$ cat config.mk
export PLATFORM = asap7
export DESIGN_NAME = sd_clk_gen
export DESIGN_NICKNAME = d
export VERILOG_FILES = /design/src/rtl/sd_clk_pkg.sv /design/src/rtl/lock_filter.sv /design/src/rtl/sd_clk_gen.sv
export SDC_FILE = /design/constraint.sdc
export NUM_CORES = 1
export LEC_CHECK = 0
export BUFFER_PORTS_ARGS = -buffer_cell BUFx4_ASAP7_75t_R
export CORE_UTILIZATION = 59
export CORNER = WC
export DETAILED_ROUTE_END_ITERATION = 10
export HOLD_SLACK_MARGIN = 8.0
export PLACE_DENSITY = 0.8
export SYNTH_ARGS = -nofsm -noshare
export SYNTH_HDL_FRONTEND = slang
export SYNTH_SLANG_ARGS = --single-unit
$ cat constraint.sdc
# times in ps, capacitances in fF
create_clock -name clk_i -period 480 [get_ports clk_i]
set_clock_uncertainty 15 [all_clocks]
set_input_delay 24 -clock clk_i [delete_from_list [all_inputs] [get_ports clk_i]]
set_output_delay 24 -clock clk_i [all_outputs]
set_load 5 [all_outputs]
$ cat src/rtl/sd_clk_pkg.sv
// Shared types and defaults for the SD card clock generator.
package sd_clk_pkg;

    // Divider/FSM states.
    typedef enum logic [1:0] {
        WAIT_LOCK = 2'd0,
        IDLE      = 2'd1,
        RUN       = 2'd2
    } state_t;

    // Defaults assume a ~99 MHz PLL clock.
    localparam int DIV_SLOW_DEF  = 125;   // 99 MHz / 250 = 396 kHz
    localparam int DIV_FAST_DEF  = 2;     // 99 MHz / 4 = 24.75 MHz
    localparam int LOCK_WAIT_DEF = 1024;

    // Bits needed to hold values 0..max_val; never less than one bit.
    function automatic int cnt_width(input int max_val);
        int w;
        w = $clog2(max_val + 1);
        return (w < 1) ? 1 : w;
    endfunction

endpackage

$ cat src/rtl/lock_filter.sv
// PLL lock filter: 2-flop synchroniser followed by a saturating
// stability counter. ready_o asserts once lock has been seen high for
// LOCK_WAIT consecutive synchronised cycles.
module lock_filter
    import sd_clk_pkg::*;
#(
    parameter int LOCK_WAIT = LOCK_WAIT_DEF
) (
    input  logic clk_i,
    input  logic rstn_i,
    input  logic pll_lock_i,
    output logic ready_o
);

    localparam int             LW       = cnt_width(LOCK_WAIT);
    localparam logic [LW-1:0]  LCNT_MAX = LW'(LOCK_WAIT);

    logic [1:0]    sync_reg;
    logic          lock_s;
    logic [LW-1:0] lcnt_reg;
    logic [LW-1:0] lcnt_next;

    // Synchroniser chain; stage 0 samples the asynchronous lock flag.
    for (genvar gi = 0; gi < 2; gi++) begin : g_sync
        if (gi == 0) begin : g_first
            // First stage captures the raw PLL lock.
            always_ff @(posedge clk_i or negedge rstn_i) begin
                if (!rstn_i) sync_reg[gi] <= 1'b0;
                else         sync_reg[gi] <= pll_lock_i;
            end
        end else begin : g_rest
            // Later stages shift the sample along the chain.
            always_ff @(posedge clk_i or negedge rstn_i) begin
                if (!rstn_i) sync_reg[gi] <= 1'b0;
                else         sync_reg[gi] <= sync_reg[gi-1];
            end
        end
    end

    assign lock_s = sync_reg[1];

    // Count consecutive lock-high cycles, saturating; any low clears it.
    always_comb begin
        lcnt_next = lcnt_reg;
        if (!lock_s)
            lcnt_next = '0;
        else if (lcnt_reg != LCNT_MAX)
            lcnt_next = lcnt_reg + LW'(1);
    end

    // Stability counter register.
    always_ff @(posedge clk_i or negedge rstn_i) begin
        if (!rstn_i) lcnt_reg <= '0;
        else         lcnt_reg <= lcnt_next;
    end

    // Decoded from the register, so it drops on the edge that clears lcnt.
    assign ready_o = (lcnt_reg == LCNT_MAX);

endmodule

$ cat src/rtl/sd_clk_gen.sv
// SD card clock generator: divides the PLL clock to a slow or fast
// SD clock, changing rate or stopping only at the end of a full low
// half-period so no phase is ever shortened.
module sd_clk_gen
    import sd_clk_pkg::*;
#(
    parameter int DIV_SLOW  = DIV_SLOW_DEF,
    parameter int DIV_FAST  = DIV_FAST_DEF,
    parameter int LOCK_WAIT = LOCK_WAIT_DEF
) (
    input  logic clk_i,
    input  logic rstn_i,
    input  logic pll_lock_i,
    input  logic en_i,
    input  logic fast_i,
    output logic sd_clk_o,
    output logic rise_stb_o,
    output logic fall_stb_o,
    output logic mode_o,
    output logic ready_o
);

    localparam int            CW      = cnt_width(DIV_SLOW);
    localparam logic [CW-1:0] SLOW_M1 = CW'(DIV_SLOW - 1);
    localparam logic [CW-1:0] FAST_M1 = CW'(DIV_FAST - 1);

    state_t        state_reg, state_next;
    logic [CW-1:0] cnt_reg, cnt_next;
    logic          sd_clk_reg, sd_clk_next;
    logic          mode_reg, mode_next;
    logic          rise_stb, fall_stb;
    logic [CW-1:0] half_m1;
    logic          at_end;

    lock_filter #(
        .LOCK_WAIT (LOCK_WAIT)
    ) u_lock_filter (
        .clk_i      (clk_i),
        .rstn_i     (rstn_i),
        .pll_lock_i (pll_lock_i),
        .ready_o    (ready_o)
    );

    assign half_m1 = mode_reg ? FAST_M1 : SLOW_M1;
    assign at_end  = (cnt_reg == half_m1);

    // Next-state, divider and strobe logic.
    always_comb begin
        state_next  = state_reg;
        cnt_next    = cnt_reg;
        sd_clk_next = sd_clk_reg;
        mode_next   = mode_reg;
        rise_stb    = 1'b0;
        fall_stb    = 1'b0;
        case (state_reg)
            WAIT_LOCK: begin
                sd_clk_next = 1'b0;
                cnt_next    = '0;
                if (ready_o) state_next = IDLE;
            end
            IDLE: begin
                sd_clk_next = 1'b0;
                cnt_next    = '0;
                if (!ready_o) begin
                    state_next = WAIT_LOCK;
                end else if (en_i) begin
                    mode_next  = fast_i;
                    state_next = RUN;
                end
            end
            RUN: begin
                if (!ready_o) begin
                    // PLL clock is untrustworthy: drop everything, no strobes.
                    state_next  = WAIT_LOCK;
                    sd_clk_next = 1'b0;
                    cnt_next    = '0;
                end else if (at_end) begin
                    cnt_next = '0;
                    if (sd_clk_reg) begin
                        sd_clk_next = 1'b0;
                        fall_stb    = 1'b1;
                    end else if (en_i) begin
                        // Switch point: new rate takes effect on this high phase.
                        sd_clk_next = 1'b1;
                        rise_stb    = 1'b1;
                        mode_next   = fast_i;
                    end else begin
                        // Stop cleanly after a full low phase.
                        state_next = IDLE;
                    end
                end else begin
                    cnt_next = cnt_reg + CW'(1);
                end
            end
            default: begin
                state_next  = WAIT_LOCK;
                sd_clk_next = 1'b0;
                cnt_next    = '0;
            end
        endcase
    end

    // State, counter, SD clock and applied-rate registers.
    always_ff @(posedge clk_i or negedge rstn_i) begin
        if (!rstn_i) begin
            state_reg  <= WAIT_LOCK;
            cnt_reg    <= '0;
            sd_clk_reg <= 1'b0;
            mode_reg   <= 1'b0;
        end else begin
            state_reg  <= state_next;
            cnt_reg    <= cnt_next;
            sd_clk_reg <= sd_clk_next;
            mode_reg   <= mode_next;
        end
    end

    assign sd_clk_o   = sd_clk_reg;
    assign rise_stb_o = rise_stb;
    assign fall_stb_o = fall_stb;
    assign mode_o     = mode_reg;

endmodule
==> results of run 1 <==
layout make-up:
type,instances,area [sq um],share of cell area [%]
flip-flops and latches,24,9.098,38.81
multi-input cells,79,8.325,35.51
repair buffers,38,3.062,13.06
well taps,40,1.166,4.975
tie cells,24,1.050,4.478
inverters,10,0.4520,1.928
clock buffers,3,0.2187,0.9328
clock inverters,1,0.07290,0.3109
critical path: cells and delay by family, from the launching register on:
kind | cells | cell delay (ps)
flip-flops | 1 | 104
buffers and inverters | 1 | 34
AND/OR/NAND/NOR | 4 | 216
layer usage:
metal,routed length [um],global-route usage (%),vias to the layer above
M7,0,0,-
M6,0,0,0
M5,6,1.468,0
M4,22,1.582,10
M3,161,14.10,74
M2,112,16.00,709
M1,-,-,499
kinds of logic after synthesis:
family | synth area share (%)
other | 0.2421
AO/OA/AOI/OAI | 9.524
flip-flops | 50.36
XOR/XNOR | 4.520
buffers and inverters | 3.309
AND/OR/NAND/NOR | 32.04
cell usage after synthesis (3+ instances only):
master	count
DFFASRHQNx1	24
AND3x1	15
NAND2x1	12
INVx1	9
AND2x2	8
AND4x1	5
OR3x1	5
AO21x1	4
OAI21x1	4
XOR2x2	4
OR2x2	3
metrics by stage:
| stage | utilization, % | setup WS (ps) | hold WS, ps | instances | total power [mW] |
|---|---|---|---|---|---|
| final | 79.60 | 11.32 | 8.855 | 219 | 0.05487 |
| after global routing | 79.60 | 0.6770 | 8.764 | 219 | 0.05642 |
| after CTS | 78.51 | 1.373 | 8.932 | 215 | 0.05488 |
| after detailed placement | 72.57 | 51.27 | 27.72 | 191 | 0.03438 |
| after global placement | 72.57 | 57.52 | 27.65 | 191 | 0.03426 |
| after floorplan | - | 35.43 | -19.25 | 139 | 0.03233 |
timing repair:
| item | 4_1_cts | 5_1_grt |
|---|---|---|
| resized for setup | 0 | 2 |
| hold buffers | 8 | 0 |
| hold endpoints to repair | 28 | 0 |
| gates cloned | 0 | 0 |
| endpoints found under the setup margin | 2 | 2 |
| setup buffers | 12 | 4 |
| pin swaps | 0 | 2 |
worst max-delay path by stage:
| stage | start | end | slack, ps | cells after the start |
|---|---|---|---|---|
| floorplan | u_lock_filter.lcnt_reg[0] | u_lock_filter.lcnt_reg[9] | 35 | 4 |
| global placement | u_lock_filter.lcnt_reg[1] | u_lock_filter.lcnt_reg[9] | 58 | 4 |
| detailed placement | u_lock_filter.lcnt_reg[1] | u_lock_filter.lcnt_reg[9] | 51 | 4 |
| CTS | u_lock_filter.lcnt_reg[9] | fall_stb_o | 1 | 5 |
| global route | u_lock_filter.lcnt_reg[8] | fall_stb_o | 0.7 | 5 |
| finish | u_lock_filter.lcnt_reg[4] | fall_stb_o | 11 | 5 |
report_power, final:
part           total (mW)  internal [mW]  switching (mW)
registers          0.0279         0.0273        0.000553
clock network      0.0200        0.00584          0.0142
logic             0.00698        0.00297         0.00380
total              0.0549         0.0361          0.0185
==> summary.md, run 1 <==
| Metric | Value |
|---|---|
| Status | completed |
| Critical path peak fanout | 6 |
| Crit-path slowest cell | DFFASRHQNx1 |
| CTS tree | built |
| CTS clock-pin slew for the worst setup and hold paths | 65 ps |
| CTS Buf Count | 3 |
| Via count | 1292 |
| Period utilisation layout | 97.64% |
| F_max | 2.134 GHz |
| Worst r2r src | u_lock_filter.lcnt_reg[0] |
| Max cap viols | 0 |
| Reg2reg end | u_lock_filter.lcnt_reg[9] |
| Initial DRT Pass Iterations | 2 |
| Critical path, cell by cell | AND4x1 -> AND5x2 -> AND3x1 -> AND3x1 -> BUFx4f |
| Remaining global-route overflow | 0 |
| DP Wirelength | 211.7 um |
| Hold/Removal Path Class | input pin to register |
| CTS HTree Levels | 1 |
| Final WL | 303 um |
| Die width | 7.533 um |
| Largest register FFs | 11 |
| Power per cell area | 2340 nW/um^2 |
| Commonest non-fill, non-tap cell in the layout | BUFx2 |
| Iteration-0 DRC Markers | 46 |
| Top-Level Pins | 10 |
| CTS Sinks | 24 |
| Reg2Reg Depth | 5 |
| Placement Cell Area | 21.37 sq um |
| Layout area overhead | 29.78% |
| Filler Cell Count | 128 |
| Count of final setup violators | 0 |
| Port Buffers | 9 |
| Clock buffer depth | 2 |
| Clock root buffer | BUFx2 |
| Most frequent cells in the layout | 32 x BUFx2, 24 x DFFASRHQNx1, 24 x TIEHIx1, 15 x AND3x1, 12 x NAND2x1 |
| Row count | 20 |
| Diode count | 0 |
| Largest net degree at the start of global routing | 25 |
| Die ar. | 56.75 sq um |
| Rel. slew slack | 49.42% |
| Mapped cell area | roughly 18 sq um |
| Vias per inst | 5.900 |
| CP dominant cell by count | AND3x1 |
| Startpoint Class | register |
| Hold Startpoint | en_i |
| Leakage Power | 257.6 nW |
| Tmin final | 468.7 ps |
| Worst vdd ir | 0.002393 V |
| Final Instance Area | 23.44 sq um |
| Main flop type after synthesis | DFFASRHQNx1 |
| Sequential cell area fraction in the yosys report | 50.36% |
| Vias in the first global route | 1249 |
| Avg Synthesized Cell Area | 0.1557 sq um |
| Routed len/inst | 1.384 um |
| Peak per-stage delay on the critical path | roughly 100 ps |
| Hold Path Stages | 4 |
| Post-route ant nets | 0 |
| Crit path required time | 441 ps |
| Clock Latency Late Sink | between 70 and 80 ps |
| Area share of the largest cell type after synthesis | 50.36% |
| Fraction of layout cells with a size suffix above 1 | around 38% |
| CP endpoint kind | output pin |
| Fin. Hold Viols | 0 |
| Top cells by area, synth | DFFASRHQNx1 50%, AND3x1 7.3%, NAND2x1 5.8%, AND2x2 3.9%, XOR2x2 3.6% |
| Unique masters post-synth | 29 |
| Count of pins over their slew limit | 0 |
| Core area | 29.45 sq um |
| Final setup TNS | 0 ps |
| RSZ-0062 raised after global routing | no |
| CP Class | register to output pin |
| Drt drc | 0 |
| Worst Hold End | state_reg[1] |
| Final #Nets | around 190 |
| Actual slew at the worst max-slew pin | roughly 160 ps |
| Ys async rst share | 100.0% |
| Starting Density | 61.34% |
| Flop-to-flop setup slack | 27 ps |
| Gp weighted congestion | 0.4698 |
| Cells after synthesis | 116 |
| Die height | 7.533 um |
| Synth Warn # | 1 |
| Tot GR Track Use | 6.777% |
| Worst EP arrival | 430 ps |
| First-pass GRT wire length | 519 um |
| Largest area contributor in the netlist | DFFASRHQNx1 |
| #FFs+latches synth | 24 |
(Power assumes the default switching activity.)
==> run 2: changes to the inputs <==
--- a/config.mk
+++ b/config.mk
@@ -6,6 +6,7 @@
 export NUM_CORES = 1
 export LEC_CHECK = 0
 export BUFFER_PORTS_ARGS = -buffer_cell BUFx4_ASAP7_75t_R
+export CORE_MARGIN = 2
 export CORE_UTILIZATION = 59
 export CORNER = WC
 export DETAILED_ROUTE_END_ITERATION = 10
==> summary.md, run 2 (same netlist as run 1, synthesis figures left out) <==
| Metric | Value |
|---|---|
| CTS clock-pin slew for the worst setup and hold paths | 62 ps (-3 ps) |
| Count of final setup violators | 0 (unchanged) |
| Final Instance Area | 23.30 sq um (-0.62%) |
| Startpoint Class | register |
| Gp weighted congestion | 0.5026 (+7.0%) |
| CTS Buf Count | 3 (unchanged) |
| Placed Cells | 189 (-1.0%) |
| Clock root buffer | BUFx2 |
| CP Class | register to output pin |
| Remaining global-route overflow | 0 (unchanged) |
| CTS Sinks | 24 (unchanged) |
| Count of pins over their slew limit | 0 (unchanged) |
| F_max | 2.128 GHz (-0.27%) |
| Routed len/inst | 1.412 um (+2.1%) |
| Starting Density | 64.57% (+3.2 points) |
| Die height | 9.533 um (+27%) |
| Fin. Hold Viols | 0 (unchanged) |
| Critical path peak fanout | 5 (-1) |
| Core area | 27.98 sq um (-5.0%) |
| DP Wirelength | 219.5 um (+3.7%) |
| Crit path required time | 441 ps (about the same) |
| Overall Power | 0.05423 mW (-1.2%) |
| M3 routed WL | 153 um (-5.0%) |
| Most frequent cells in the layout | 31 x BUFx2, 24 x DFFASRHQNx1, 24 x TIEHIx1, 15 x AND3x1, 12 x NAND2x1 |
| Top-Level Pins | 10 (unchanged) |
| Tot GR Track Use | 4.113% (-2.7 points) |
| Largest net degree at the start of global routing | 25 (unchanged) |
| CTS HTree Levels | 1 (unchanged) |
| Layout area overhead | 28.97% |
| Fraction of layout cells with a size suffix above 1 | 37.64% (-0.35 points) |
| Diode count | 0 (unchanged) |
| Row count | 19 (-5.0%) |
| Filler Cell Count | 121 (-5.5%) |
| Rel. slew slack | 51.45% (+2.0 points) |
| Final setup TNS | 0 ps (unchanged) |
| Drt drc | 0 (unchanged) |
| Hold_ws | 11.85 ps (+2.992 ps) |
| Final #Nets | 184 (-0.54%) |
| Initial DRT Pass Iterations | 3 (+1) |
| Commonest non-fill, non-tap cell in the layout | BUFx2 |
| Post-route ant nets | 0 (unchanged) |
| Die width | 9.533 um (+27%) |
| Routed length on M4 | 30 um (+36%) |
| Via count | 1259 (-2.6%) |
| Placement Cell Area | 21.32 sq um (-0.27%) |
| Period utilisation layout | 97.90% (+0.26 points) |
| Final WL | 305 um (+0.66%) |
| Power per cell area | 2327 nW/um^2 (-0.55%) |
| First-pass GRT wire length | 497 um (-4.2%) |
| Worst EP arrival | 431 ps (about the same) |
| Clock Latency Late Sink | 72 ps (about the same) |
| Tmin final | 469.9 ps (+1.257 ps) |
| Clock buffer depth | 2 (unchanged) |
| Max cap viols | 0 (unchanged) |
| RSZ-0062 raised after global routing | no |
| Vias in the first global route | 1174 (-6.0%) |
| Iteration-0 DRC Markers | 30 (-35%) |
| CP endpoint kind | output pin |
| Port Buffers | 9 (unchanged) |
| Worst vdd ir | 0.001617 V (-32%) |
| Non-Filler Instances | 216 (-1.4%) |
| Vias per inst | 5.829 (-1.2%) |
| Largest register FFs | 11 (unchanged) |
| M2 wire length | 114 um (+1.8%) |
| Hold/Removal Path Class | input pin to register |
| Die ar. | 90.88 sq um (+60%) |
| CTS tree | built |
| Actual slew at the worst max-slew pin | 155.4 ps (-6.483 ps) |
| Leakage Power | 254.3 nW (-1.2%) |
| Status | completed |
| DR top layer | M5 |
## run 2: changes by cell type in the layout (fill, tap and decap cells not counted)
cell	delta
BUFx4f	-1
BUFx4	+1
BUFx2	-1
## run 2: what timing repair did
action                                  4_1_cts  5_1_grt
hold endpoints to repair                     28        0
setup buffers                                10        5
pin swaps                                     0        3
endpoints found under the setup margin        2        2
hold buffers                                  8        0
gates resized for setup                       0        1
## run 2: layout make-up
cell class                      instances  area (sq um)  area share [%]
Clock inverter                          1       0.07290          0.3129
Inverter                               10        0.4520           1.940
Clock buffer                            3        0.2187          0.9387
Tie cell                               24         1.050           4.506
Tap cell                               38         1.108           4.756
Multi-Input combinational cell         79         8.325           35.73
Timing Repair Buffer                   37         2.974           12.77
Sequential cell                        24         9.098           39.05
## run 2: stage by stage
stage | util, % | setup slack (ps)
finish | 83.27 | 10.06
detailed placement | 76.19 | 53.22
floorplan | - | 35.43
CTS | 81.92 | 0.1899
global route | 83.27 | 0.1922
global placement | 76.19 | 58.01
## run 2: critical path, stage by stage (launching register included)
cell and delay [ps]:
DFFASRHQNx1 103, AND4x1 55, AND5x2 70, AND3x1 48, AND3x1 39, BUFx4 43
## run 2: power by group
group	internal [mW]	leakage [nW]	switching [mW]
registers	0.0273	45.2	0.000552
logic	0.00297	205	0.00379
clock network	0.00582	3.89	0.0136
total	0.0360	254	0.0179
## run 2: final timing paths
check                                          start                   endpoint  slack [ps]  cells after the start
max reg2reg                u_lock_filter.lcnt_reg[0]  u_lock_filter.lcnt_reg[9]          33                      5
min in group asynchronous                     rstn_i  u_lock_filter.lcnt_reg[8]          26                      4
max                        u_lock_filter.lcnt_reg[9]                 rise_stb_o          10                      5
max in group asynchronous                     rstn_i                 cnt_reg[3]         379                      4
min                                             en_i               state_reg[1]          12                      4
min reg2reg                u_lock_filter.sync_reg[0]       u_lock_filter.lock_s          48                      1
## run 2: per-layer routing
| layer | global-route usage (%) | vias to the layer above |
|---|---|---|
| M1 | - | 496 |
| M2 | 9.061 | 681 |
| M3 | 8.663 | 71 |
| M4 | 1.178 | 11 |
| M5 | 0.9629 | 0 |
| M6 | 0 | 0 |
| M7 | 0 | - |
==> run 3: changes to the inputs <==
--- a/config.mk
+++ b/config.mk
@@ -5,13 +5,15 @@
 export SDC_FILE = /design/constraint.sdc
 export NUM_CORES = 1
 export LEC_CHECK = 0
+export ABC_AREA = 1
 export BUFFER_PORTS_ARGS = -buffer_cell BUFx4_ASAP7_75t_R
 export CORE_MARGIN = 2
-export CORE_UTILIZATION = 59
+export CORE_UTILIZATION = 60
 export CORNER = WC
 export DETAILED_ROUTE_END_ITERATION = 10
 export HOLD_SLACK_MARGIN = 8.0
-export PLACE_DENSITY = 0.8
+export PLACE_DENSITY = 0.81
+export RECOVER_POWER = 25
 export SYNTH_ARGS = -nofsm -noshare
 export SYNTH_HDL_FRONTEND = slang
 export SYNTH_SLANG_ARGS = --single-unit
==> summary.md, run 3 <==
| Metric | Value |
|---|---|
| Clock Power Share | 36.6% (+0.8 points) |
| Remaining global-route overflow | 0 (unchanged) |
| Die height | 10.00 um (+4.9%) |
| Count of pins over their slew limit | 0 (unchanged) |
| Comb pwr share | 12.5% (-0.4 points) |
| Seq pwr share | 50.9% (-0.5 points) |
| Drt drc | 0 (unchanged) |
| Largest register FFs | 11 (unchanged) |
| Hold_ws | 23.02 ps (+11.17 ps) |
| CTS Sinks | 24 (unchanged) |
| CTS Buf Count | 3 (unchanged) |
| Via count | 1576 (+25%) |
| Clock Latency Late Sink | 75 ps (+3 ps) |
| Synth Warn # | 1 (unchanged) |
| Count of final setup violators | 0 (unchanged) |
| Critical path peak fanout | 5 (unchanged) |
| Synth top cells by count | 25 x INVx1, 25 x NAND2x1, 24 x DFFASRHQNx1, 16 x NOR2x1, 14 x AND3x1 |
| Fin. Hold Viols | 0 (unchanged) |
| Area share of the largest cell type after synthesis | 42.11% (-8.3 points) |
| Sequential cell area fraction in the yosys report | 42.11% (-8.3 points) |
| CP endpoint kind | output pin |
| Peak per-stage delay on the critical path | 108 ps (+5 ps) |
| Post-route ant nets | 0 (unchanged) |
| Startpoint Class | register |
| Net Switching | 0.01921 mW (+7.1%) |
| Cell internal pwr | 0.03626 mW (+0.61%) |
| Worst vdd ir | 0.001175 V (-27%) |
| Main flop type after synthesis | DFFASRHQNx1 |
| Core area | 33.68 sq um (+20%) |
| Worst EP arrival | 439 ps (+9 ps) |
| Largest area contributor in the netlist | DFFASRHQNx1 |
| Unique masters post-synth | 24 (-17%) |
| Die width | 10.00 um (+4.9%) |
| Net Sw Frac | 34.43% (+1.4 points) |
| Critical path, cell by cell | BUFx3 -> INVx6 -> AND3x1 -> OAI21x1 -> NOR2x1 -> INVx1 -> OR3x1 -> INVx1 -> BUFx6f |
| Vias in the first global route | 1568 (+34%) |
| First-pass GRT wire length | 656 um (+32%) |
| CP dominant cell by count | INVx1 |
| Commonest non-fill, non-tap cell in the layout | BUFx2 |
| F_max | 2.090 GHz (-1.8%) |
| Power per cell area | 2055 nW/um^2 (-12%) |
| Crit-path slowest cell | DFFASRHQNx1 |
| Die ar. | 100.0 sq um (+10%) |
| Actual slew at the worst max-slew pin | 164.1 ps (+8.701 ps) |
| Hold/Removal Path Class | input pin to register |
| RSZ-0062 raised after global routing | yes |
| Diode count | 0 (unchanged) |
| Top cells by area, synth | DFFASRHQNx1 42%, NAND2x1 10%, NOR2x1 6.5%, AND3x1 5.7%, INVx1 5.1% |
| Mapped cell area | 21.61 sq um (+20%) |
| CTS clock-pin slew for the worst setup and hold paths | 67 ps (+5 ps) |
| DP Wirelength | 287.2 um (+31%) |
| Layout area overhead | 25.64% |
| Period utilisation layout | 99.69% (+1.8 points) |
| CTS tree | built |
| #FFs+latches synth | 24 (unchanged) |
| Ys async rst share | 100.0% (unchanged) |
| Crit path required time | 441 ps (about the same) |
| Clock root buffer | BUFx2 |
| Final WL | 385 um (+26%) |
| CP delay by family, top | buffers and inverters |
| Final setup TNS | 0 ps (unchanged) |
| Clock buffer depth | 2 (unchanged) |
| CP Class | register to output pin |
| CTS HTree Levels | 1 (unchanged) |
| Gp weighted congestion | 0.5147 (+2.4%) |
| Max cap viols | 0 (unchanged) |
| Crit path buf inv count | 5 (+4) |
| Routed len/inst | 1.437 um (+1.7%) |
| Tmin final | 478.5 ps (+8.553 ps) |
| Final #Nets | 232 (+26%) |
| Largest net degree at the start of global routing | 25 (unchanged) |
| Row count | 21 (+2) |
| Top-Level Pins | 10 (unchanged) |
| Filler Cell Count | 179 (+48%) |
| Fraction of layout cells with a size suffix above 1 | 26.99% (-11 points) |
| Final Instance Area | 27.15 sq um (+17%) |
| Placement Cell Area | 24.73 sq um (+16%) |
| Cells after synthesis | 164 (+41%) |
| Status | completed |
| Leakage Power | 316.1 nW (+24%) |
| Initial DRT Pass Iterations | 2 (-1) |
| Iteration-0 DRC Markers | 29 (-3.3%) |
| Tot GR Track Use | 4.886% (+0.77 points) |
| Vias per inst | 5.881 (+0.89%) |
| Avg Synthesized Cell Area | 0.1318 sq um (-15%) |
| Starting Density | 64.16% (-0.41 points) |
| Rel. slew slack | 48.73% (-2.7 points) |
| Most frequent cells in the layout | 29 x BUFx2, 25 x INVx1, 24 x NAND2x1, 24 x DFFASRHQNx1, 24 x TIEHIx1 |
| Overall Power | 0.05579 mW (+2.9%) |
| Port Buffers | 9 (unchanged) |
[run 3: changes by cell type after synthesis, sizes merged, moves of 3 or more]
cell,before,now
INV,10,28
NAND2,12,26
NOR2,4,18
NAND3,0,6
AOI21,1,6
AO21,4,8
OAI21,4,8
AND2,9,6
[run 3: routing by layer]
metal	global-route usage, %	wire (um)
M6	0	0
M4	1.100	23
M2	10.16	147
M3	11.07	210
M7	0	0
M5	1.006	3
[run 3: final timing paths]
path	from	to	cells past startpoint	slack, ps
setup reg to reg	mode_o	state_reg[0]	10	18
min in group asynchronous	rstn_i	state_reg[0]	4	27
hold reg to reg	u_lock_filter.sync_reg[0]	u_lock_filter.lock_s	1	51
hold / removal	en_i	state_reg[1]	6	23
max in group asynchronous	rstn_i	cnt_reg[1]	4	381
setup / recovery	mode_o	rise_stb_o	9	2
[run 3: power by group through the flow]
stage          Clock (mW)  Sequential [mW]  Combinational [mW]
2_1_floorplan           0           0.0294             0.00330
3_3_place_gp            0           0.0294             0.00529
3_5_place_dp            0           0.0294             0.00542
4_1_cts            0.0204           0.0284             0.00673
5_1_grt            0.0219           0.0285             0.00733
6_report           0.0204           0.0284             0.00697
[run 3: logic make-up after synthesis]
family | count (synthesis) | synth area share [%]
other | 1 | 0.2024
AND/OR/NAND/NOR | 81 | 36.17
AO/OA/AOI/OAI | 26 | 12.89
XOR/XNOR | 2 | 1.484
buffers and inverters | 30 | 7.152
flip-flops | 24 | 42.11
[run 3: layout make-up]
cell class | instances | area, sq um | area share [%]
sequential | 24 | 9.098 | 33.51
clock inverter | 1 | 0.07290 | 0.2685
inverter | 28 | 1.371 | 5.048
timing repair buffer | 37 | 3.135 | 11.55
tie | 24 | 1.050 | 3.867
clock buffer | 3 | 0.2187 | 0.8056
tap | 42 | 1.225 | 4.511
multi-input combinational | 109 | 10.98 | 40.44
[run 3: worst register-to-register path: cells and delay by family (launching register included)]
kind / cells / stage delay [ps]
buffers and inverters: 4 / 121
AOI/OAI and AO/OA: 3 / 83
and+or+nand+nor: 3 / 111
DFF: 1 / 108
[run 3: through the flow]
step | util, % | std cells | worst slack (ps)
after floorplan | - | 187 | 56.32
after global placement | 73.42 | 238 | 55.29
after detailed placement | 73.42 | 238 | 45.10
after CTS | 79.65 | 265 | 0.1166
after global routing | 80.61 | 268 | -19.10
final | 80.61 | 268 | 1.507
[run 3: repair_timing]
| item | in CTS | in global routing |
|---|---|---|
| pin swaps | 1 | 4 |
| hold buffers | 9 | 1 |
| setup endpoints to repair | 2 | 3 |
| resized for setup | 2 | 3 |
| endpoints found under the hold margin | 26 | 1 |
| setup buffers | 14 | 2 |
